### config.mk
export PLATFORM = asap7
export DESIGN_NAME = flow_id_responder
export DESIGN_NICKNAME = d
export VERILOG_FILES = /design/src/rtl/flow_pkg.sv /design/src/rtl/flow_prio_enc.sv /design/src/rtl/flow_id_responder.sv
export SDC_FILE = /design/constraint.sdc
export NUM_CORES = 2
export LEC_CHECK = 0
export ABC_AREA = 1
export BUFFER_PORTS_ARGS = -buffer_cell BUFx4_ASAP7_75t_R
export CAP_MARGIN = 25
export CORE_MARGIN = 3
export CORE_UTILIZATION = 50
export CORNER = BC
export DETAILED_ROUTE_END_ITERATION = 10
export GPL_ROUTABILITY_DRIVEN = 0
export PLACE_DENSITY = 0.77
export SLEW_MARGIN = 20
export SYNTH_ARGS = -nofsm -noshare
export SYNTH_HDL_FRONTEND = slang
export SYNTH_SLANG_ARGS = --single-unit
export TNS_END_PERCENT = 100
### constraint.sdc
# times in ps, capacitances in fF
create_clock -name clk -period 530 [get_ports clk]
set_clock_uncertainty 5 [all_clocks]
set_input_delay 132.5 -clock clk [delete_from_list [all_inputs] [get_ports clk]]
set_output_delay 132.5 -clock clk [all_outputs]
set_load 2 [all_outputs]
### src/rtl/flow_pkg.sv
// -----------------------------------------------------------------------------
// flow_pkg
// Shared definitions for the flow-ID responder:
//   TUPLE_WIDTH  - width of the arbiter's 4-tuple search key
//   ID_WIDTH     - width of the flow ID returned to the arbiter
//   NO_ID        - ID value meaning "no flow ID" (flow IDs are index+1)
//   flow_tuple_t - field view of the 4-tuple key
// -----------------------------------------------------------------------------
package flow_pkg;

  localparam int TUPLE_WIDTH = 96;
  localparam int ID_WIDTH    = 16;

  localparam logic [ID_WIDTH-1:0] NO_ID = 16'h0000;

  // Field layout of the search key as issued by the arbiter.
  typedef struct packed {
    logic [31:0] src_ip;    // [95:64]
    logic [31:0] dst_ip;    // [63:32]
    logic [15:0] src_port;  // [31:16]
    logic [15:0] dst_port;  // [15:0]
  } flow_tuple_t;

endpackage

### src/rtl/flow_prio_enc.sv
// -----------------------------------------------------------------------------
// flow_prio_enc
// Lowest-set-bit priority encoder.
// Ports:
//   req_i   [WIDTH]  request vector
//   found_o          at least one bit of req_i is set
//   index_o [IDX_W]  index of the lowest set bit (0 when nothing is set)
// -----------------------------------------------------------------------------
module flow_prio_enc #(
  parameter int WIDTH = 16,
  parameter int IDX_W = (WIDTH > 1) ? $clog2(WIDTH) : 1
) (
  input  logic [WIDTH-1:0] req_i,
  output logic             found_o,
  output logic [IDX_W-1:0] index_o
);

  // Scan from the top down so the lowest set bit is the last one to win.
  always_comb begin
    found_o = |req_i;
    index_o = '0;
    for (int i = WIDTH - 1; i >= 0; i--) begin
      index_o = req_i[i] ? IDX_W'(i) : index_o;
    end
  end

endmodule

### src/rtl/flow_id_responder.sv
// -----------------------------------------------------------------------------
// flow_id_responder
// Answers the arbiter's flow-ID search requests. A 4-tuple key is matched
// against a register-based flow table; on a hit the entry's ID is returned,
// on a miss the key is written into the lowest free entry and its new ID is
// returned. Flow ID = entry index + 1, 0 means "no ID".
//
// Two-stage pipeline, one request per cycle, no backpressure:
//   edge k   : request captured into S1
//   cycle    : S1 key compared against all valid entries (hit / free encoders)
//   edge k+1 : table insert and result registers update
//
// Ports:
//   clk                    system clock (rising edge)
//   reset                  asynchronous active-low reset
//   in_valid_tuple4search  one-cycle search strobe
//   in_tuple4search        search key, qualified by the strobe
//   in_clear               one-cycle strobe, invalidates the whole table
//   out_valid_id           one-cycle result strobe
//   out_id                 flow ID (index+1), 0 when no ID / not valid
//   out_hit                key was already present
//   out_new                key was inserted by this request
//   out_full               miss with no free entry
//   out_flow_count         registered count of valid entries
//
// Optional build macro FLOW_AGE_EN: per-entry idle counters expire entries
// that have not been hit or inserted for AGE_TIMEOUT cycles.
// -----------------------------------------------------------------------------
module flow_id_responder #(
  parameter int TABLE_DEPTH = 16,
  parameter int TUPLE_WIDTH = flow_pkg::TUPLE_WIDTH,
  parameter int ID_WIDTH    = flow_pkg::ID_WIDTH,
  parameter int AGE_TIMEOUT = 1000000
) (
  input  logic                               clk,
  input  logic                               reset,
  input  logic                               in_valid_tuple4search,
  input  logic [TUPLE_WIDTH-1:0]             in_tuple4search,
  input  logic                               in_clear,
  output logic                               out_valid_id,
  output logic [ID_WIDTH-1:0]                out_id,
  output logic                               out_hit,
  output logic                               out_new,
  output logic                               out_full,
  output logic [$clog2(TABLE_DEPTH+1)-1:0]   out_flow_count
);

  import flow_pkg::*;

  localparam int IDX_W = $clog2(TABLE_DEPTH);
  localparam int CNT_W = $clog2(TABLE_DEPTH + 1);

  localparam logic [ID_WIDTH-1:0] ID_NONE = ID_WIDTH'(NO_ID);
  localparam logic [ID_WIDTH-1:0] ID_ONE  = {{(ID_WIDTH-1){1'b0}}, 1'b1};

  // Population count of the valid vector.
  function automatic logic [CNT_W-1:0] popcount(input logic [TABLE_DEPTH-1:0] v);
    logic [CNT_W-1:0] n;
    n = '0;
    for (int i = 0; i < TABLE_DEPTH; i++) begin
      n = n + CNT_W'(v[i]);
    end
    return n;
  endfunction

  // Stage 1 request
  logic                   s1_valid_q;
  logic [TUPLE_WIDTH-1:0] s1_key_q;

  // Flow table
  logic [TUPLE_WIDTH-1:0] key_q [TABLE_DEPTH];
  logic [TABLE_DEPTH-1:0] valid_q, valid_d;
  logic [TABLE_DEPTH-1:0] match_s;
  logic [TABLE_DEPTH-1:0] expire_s;

  // Encoder results
  logic             hit_found_s, free_found_s;
  logic [IDX_W-1:0] hit_idx_s, free_idx_s;
  logic             insert_s;

  // Result registers
  logic                out_valid_q, out_hit_q, out_new_q, out_full_q;
  logic                hit_d, new_d, full_d;
  logic [ID_WIDTH-1:0] out_id_q, id_d;
  logic [CNT_W-1:0]    count_q;

  // Capture the incoming request into stage 1.
  always_ff @(posedge clk or negedge reset) begin
    if (!reset) begin
      s1_valid_q <= 1'b0;
      s1_key_q   <= '0;
    end else begin
      s1_valid_q <= in_valid_tuple4search;
      s1_key_q   <= in_tuple4search;
    end
  end

  // Parallel compare of the stage-1 key against every valid entry.
  always_comb begin
    match_s = '0;
    for (int i = 0; i < TABLE_DEPTH; i++) begin
      match_s[i] = valid_q[i] && (key_q[i] == s1_key_q);
    end
  end

  flow_prio_enc #(.WIDTH(TABLE_DEPTH), .IDX_W(IDX_W)) u_hit_enc (
    .req_i   (match_s),
    .found_o (hit_found_s),
    .index_o (hit_idx_s)
  );

  flow_prio_enc #(.WIDTH(TABLE_DEPTH), .IDX_W(IDX_W)) u_free_enc (
    .req_i   (~valid_q),
    .found_o (free_found_s),
    .index_o (free_idx_s)
  );

  // A clear on this edge wins over any insert.
  assign insert_s = s1_valid_q && !in_clear && !hit_found_s && free_found_s;

`ifdef FLOW_AGE_EN
  localparam int AGE_W = $clog2(AGE_TIMEOUT + 1);
  localparam logic [AGE_W-1:0] AGE_MAX = AGE_W'(AGE_TIMEOUT);
  localparam logic [AGE_W-1:0] AGE_ONE = {{(AGE_W-1){1'b0}}, 1'b1};

  logic [AGE_W-1:0]       age_q [TABLE_DEPTH];
  logic [AGE_W-1:0]       age_d [TABLE_DEPTH];
  logic [TABLE_DEPTH-1:0] touch_s;

  // Entries touched by this cycle's hit or insert; a touch also vetoes expiry.
  always_comb begin
    touch_s  = '0;
    expire_s = '0;
    for (int i = 0; i < TABLE_DEPTH; i++) begin
      touch_s[i]  = (s1_valid_q && hit_found_s && (hit_idx_s == IDX_W'(i))) ||
                    (insert_s && (free_idx_s == IDX_W'(i)));
      expire_s[i] = valid_q[i] && (age_q[i] == AGE_MAX) && !touch_s[i];
    end
  end

  // Idle counters: clear on touch, count while valid, hold at the timeout.
  always_comb begin
    for (int i = 0; i < TABLE_DEPTH; i++) begin
      if (touch_s[i]) begin
        age_d[i] = '0;
      end else if (!valid_q[i]) begin
        age_d[i] = '0;
      end else if (age_q[i] != AGE_MAX) begin
        age_d[i] = age_q[i] + AGE_ONE;
      end else begin
        age_d[i] = age_q[i];
      end
    end
  end

  // Idle counter registers.
  always_ff @(posedge clk or negedge reset) begin
    if (!reset) begin
      for (int i = 0; i < TABLE_DEPTH; i++) begin
        age_q[i] <= '0;
      end
    end else begin
      age_q <= age_d;
    end
  end
`else
  assign expire_s = '0;
`endif

  // Next valid vector: clear beats insert; expiry only drops entries.
  always_comb begin
    valid_d = valid_q & ~expire_s;
    if (in_clear) begin
      valid_d = '0;
    end else if (insert_s) begin
      valid_d[free_idx_s] = 1'b1;
    end else begin
      valid_d = valid_q & ~expire_s;
    end
  end

  // Result of the request currently in stage 1.
  always_comb begin
    id_d   = ID_NONE;
    hit_d  = 1'b0;
    new_d  = 1'b0;
    full_d = 1'b0;
    if (!s1_valid_q || in_clear) begin
      id_d = ID_NONE;
    end else if (hit_found_s) begin
      id_d  = ID_WIDTH'(hit_idx_s) + ID_ONE;
      hit_d = 1'b1;
    end else if (free_found_s) begin
      id_d  = ID_WIDTH'(free_idx_s) + ID_ONE;
      new_d = 1'b1;
    end else begin
      full_d = 1'b1;
    end
  end

  // Valid bits and the lagging flow count.
  always_ff @(posedge clk or negedge reset) begin
    if (!reset) begin
      valid_q <= '0;
      count_q <= '0;
    end else begin
      valid_q <= valid_d;
      count_q <= popcount(valid_q);
    end
  end

  // Key storage carries no reset; entries are qualified by valid_q.
  always_ff @(posedge clk) begin
    if (insert_s) begin
      key_q[free_idx_s] <= s1_key_q;
    end
  end

  // Registered result interface.
  always_ff @(posedge clk or negedge reset) begin
    if (!reset) begin
      out_valid_q <= 1'b0;
      out_id_q    <= ID_NONE;
      out_hit_q   <= 1'b0;
      out_new_q   <= 1'b0;
      out_full_q  <= 1'b0;
    end else begin
      out_valid_q <= s1_valid_q;
      out_id_q    <= id_d;
      out_hit_q   <= hit_d;
      out_new_q   <= new_d;
      out_full_q  <= full_d;
    end
  end

  assign out_valid_id   = out_valid_q;
  assign out_id         = out_id_q;
  assign out_hit        = out_hit_q;
  assign out_new        = out_new_q;
  assign out_full       = out_full_q;
  assign out_flow_count = count_q;

endmodule

==> flow_metrics.py <==
metrics = {
    "power_and_ir_drop": {
        "cellPowerDensity_nw_per_um2": 8320,
        "internal_power_w": 0.00826,
        "switching_share_pct": 26.9,
        "peakVddDrop_mv": 4.49,
        "total_power_w": 0.0113,
        "p_leak_nw": 881,
        "pwr-share-clk_pct": 39.8,
        "pwr-share-comb_pct": 14.9,
        "netSwitchingPower_w": 0.00304,
        "pwr-share-seq_pct": 45.3,
    },
    "global_route": {
        "grt.overflow.total": 0,
        "grt_usage_pct": 15.5,
        "grt_pass1_wl_um": 58000,
        "grt_max_degree": 68,
        "grt_pass1_vias": 79200,
    },
    "cts": {
        "cts_tree": "done",
        "cts_buffers": 86,
        "clk_latency_ps": 90,
        "numClockSinks": 1663,
        "clockBufferDepth": 3,
        "htreeDepth": 3,
        "cts_root_buf": "BUFx16f",
        "clk_pin_slew_ps": 15,
    },
    "logic_synthesis": {
        "synth_seq_cells": 1663,
        "yosysWarningCount": 1,
        "synthesis.area_um2": 1280,
        "syn_avg_cell_area_um2": 0.132,
        "ys.flop_type": "DFFHQNx1",
        "syn-instance-count": 9693,
        "synth.yosys.seq_area_share_pct": 38.7,
        "synth_cell_types": 44,
        "synthArstFlopShare_pct": 7.64,
    },
    "placement": {
        "hpwl_um": 31300,
        "portBuffers": 113,
        "place_ws_ps": 27.5,
    },
    "detailed_routing": {
        "drc": 0,
        "wl_per_cell_um": 4.17,
        "finalWirelength_um": 43300,
        "dr.pass1.iters": 4,
        "via_per_inst": 9.21,
        "postRouteAntennaNets": 0,
        "drt_iter0_drc": 2205,
        "via_count": 95500,
    },
    "setup_path": {
        "cp_data_required_time_ps": 592,
        "cp_max_fo": 20,
        "ff2ff_setup_slack_ps": -17,
        "slowest_delay_ps": 51,
        "crit_slowest_cell": "NAND2x2",
        "path_class": "flip-flop to flip-flop",
        "arrival_ps": 609,
        "reg2reg_from": "s1_key_q[57]",
        "worst_setup_path_start_kind": "flip-flop",
        "crit_chain": "BUFx6f, BUFx12f, XOR2x2, OR4x1, NOR2x1, AND3x2, AND2x2, INVx2, NOR2x2, NAND2x2, NAND2x2, NOR2x2, NAND3x2, NOR3x2, BUFx6f, NAND2x2, BUFx6f, NAND2x1, OAI21x1",
        "r2r_cells": 19,
        "rr_endpoint": "key_q[3][16]",
        "cp-end-kind": "flip-flop",
    },
    "hold_path": {
        "hp-class": "flip-flop to flip-flop",
        "hold_path_end": "out_valid_id",
        "hold_depth": 1,
        "hp-start": "s1_valid_q",
    },
    "sta": {
        "worst_pin_slew_ps": 223,
        "fin_setup_tns_ps": -2160,
        "fin_ws_ps": -17.2,
        "max_freq_ghz": 1.83,
        "worst_slew_margin_rel_pct": 30.4,
        "period_share_pct": 103,
        "hold_viol_final": 0,
        "post-route-min-period_ps": 547,
        "final_max_slew_viol_count": 0,
        "setup_viol": 373,
    },
    "status": {
        "violations": "negative setup slack",
        "status": "complete, but fails checks",
    },
    "die": {
        "die_w_um": 56.6,
        "fp.coreArea_um2": 2540,
        "row_count": 186,
        "initial_core_util_pct": 50.5,
        "io_pins": 125,
        "die_y_um": 56.6,
        "dieArea_um2": 3210,
    },
    "cells_and_area": {
        "drive_gt1_share_pct": 14.7,
        "final_core_util_pct": 53.5,
        "mostFrequentLayoutCell": "OAI21x1",
        "num_antenna_cells": 0,
        "area.growth.synth_to_final_pct": 5.92,
        "nets": 9855,
        "layout_common_cells": "OAI21x1 (1552), DFFHQNx1 (1536), NAND2x1 (1492)",
        "n_fill_cell": 11900,
    },
    "job": {
        "cap_violations": 0,
    },
}
registers in the layout, indices dropped and copies added, names as in the netlist:
register        cells
s1_valid_q          1
out_hit             1
out_valid_id        1
s1_key_q           96
valid_q            16
out_full            1
key_q            1536
out_new             1
out_flow_count      5
out_id              5
synth_stat cells (all sizes together), types with 24 or more instances:
| cell type | number | area share (%) |
|---|---|---|
| OAI21 | 1552 | 14 |
| NAND2 | 1510 | 10 |
| AOI22 | 258 | 2.9 |
| DFFHQN | 1536 | 35 |
| NOR2 | 556 | 3.8 |
| AO221 | 24 | 0.27 |
| AOI221 | 59 | 0.94 |
| OAI22 | 87 | 0.99 |
| XNOR2 | 265 | 3.3 |
| AND3 | 76 | 0.52 |
| AOI21 | 26 | 0.24 |
| BUF | 829 | 5.5 |
| DFFASRHQN | 127 | 3.8 |
| OR4 | 125 | 0.99 |
| XOR2 | 178 | 2.2 |
| AND5 | 73 | 0.66 |
| NOR3 | 30 | 0.39 |
| AO21 | 696 | 4.7 |
| INV | 1136 | 3.9 |
| AO22 | 282 | 2.9 |
| AND4 | 67 | 0.53 |
| NAND3 | 46 | 0.59 |
| AND2 | 47 | 0.32 |
what timing repair did:
item	4_1_cts	5_1_grt
hold buffers	0	0
setup buffers	0	5
endpoints found under the hold margin	0	0
gates resized for setup	0	7
endpoints found under the setup margin	0	414
cells by family (layout without fill, tap and decap cells):
| logic type | count (synthesis) | count (layout) | synth area share (%) |
|---|---|---|---|
| fa+ha+maj | 9 | 9 | 0.143 |
| simple gates | 2569 | 2569 | 18.5 |
| compound gates | 3042 | 3042 | 27.7 |
| xor+xnor | 443 | 443 | 5.54 |
| buf+inv | 1965 | 1956 | 9.42 |
| other cells | 2 | 138 | 0.00682 |
| flops | 1663 | 1663 | 38.7 |
power groups by stage:
stage	logic, W	registers, W	clock network, W
floorplan	0.00131	0.00524	0
detailed placement	0.00163	0.00528	0
CTS	0.00164	0.00513	0.00445
finish	0.00168	0.00512	0.00450
global route	0.00170	0.00512	0.00459
global placement	0.00162	0.00528	0
per-stage QoR:
stage	hold WS, ps	instances	instance area (um2)
2_1_floorplan	30.6	9829	1290
3_3_place_gp	33.7	10200	1310
3_5_place_dp	33.1	10200	1310
4_1_cts	23.2	10400	1360
5_1_grt	33.4	10400	1360
6_report	33.4	10400	1360
critical path, delay by kind of cell, from the launching register on:
kind	cells	cell delay [ps]
compound gates	1	7
xor+xnor	1	20
buf+inv	5	118
flops	1	50
simple gates	12	237
how the worst max path moves through the flow:
stage | from | to | slack (ps)
after global placement | s1_key_q[37] | key_q[3][82] | 26
after floorplan | s1_key_q[92] | key_q[1][80] | 135
after CTS | s1_key_q[37] | key_q[3][90] | 15
final | s1_key_q[57] | key_q[3][16] | -17
after detailed placement | s1_key_q[37] | key_q[3][82] | 28
after global routing | s1_key_q[57] | key_q[14][92] | -26
cell type report:
class | instances | area, um2 | share of cell area, %
Clock inverter | 28 | 3.98 | 0.293
Inverter | 1136 | 50.6 | 3.73
Sequential cell | 1663 | 496 | 36.5
Timing Repair Buffer | 658 | 73.0 | 5.37
Tie cell | 138 | 6.04 | 0.444
Clock buffer | 134 | 46.3 | 3.41
Multi-Input combinational cell | 6063 | 666 | 49.0
Tap cell | 560 | 16.3 | 1.20
metal layers:
metal | routed length [um] | up-vias | GRT usage, % | part of all wire, %
M7 | 10 | - | 0.0205 | 0.023
M6 | 57 | 6 | 0.00572 | 0.13
M5 | 2300 | 58 | 4.96 | 5.3
M4 | 8780 | 1162 | 8.77 | 20
M3 | 19700 | 9664 | 30.1 | 45
M2 | 12500 | 52800 | 32.2 | 29
M1 | - | 31800 | - | -
Power figures use the tool's default switching activity.
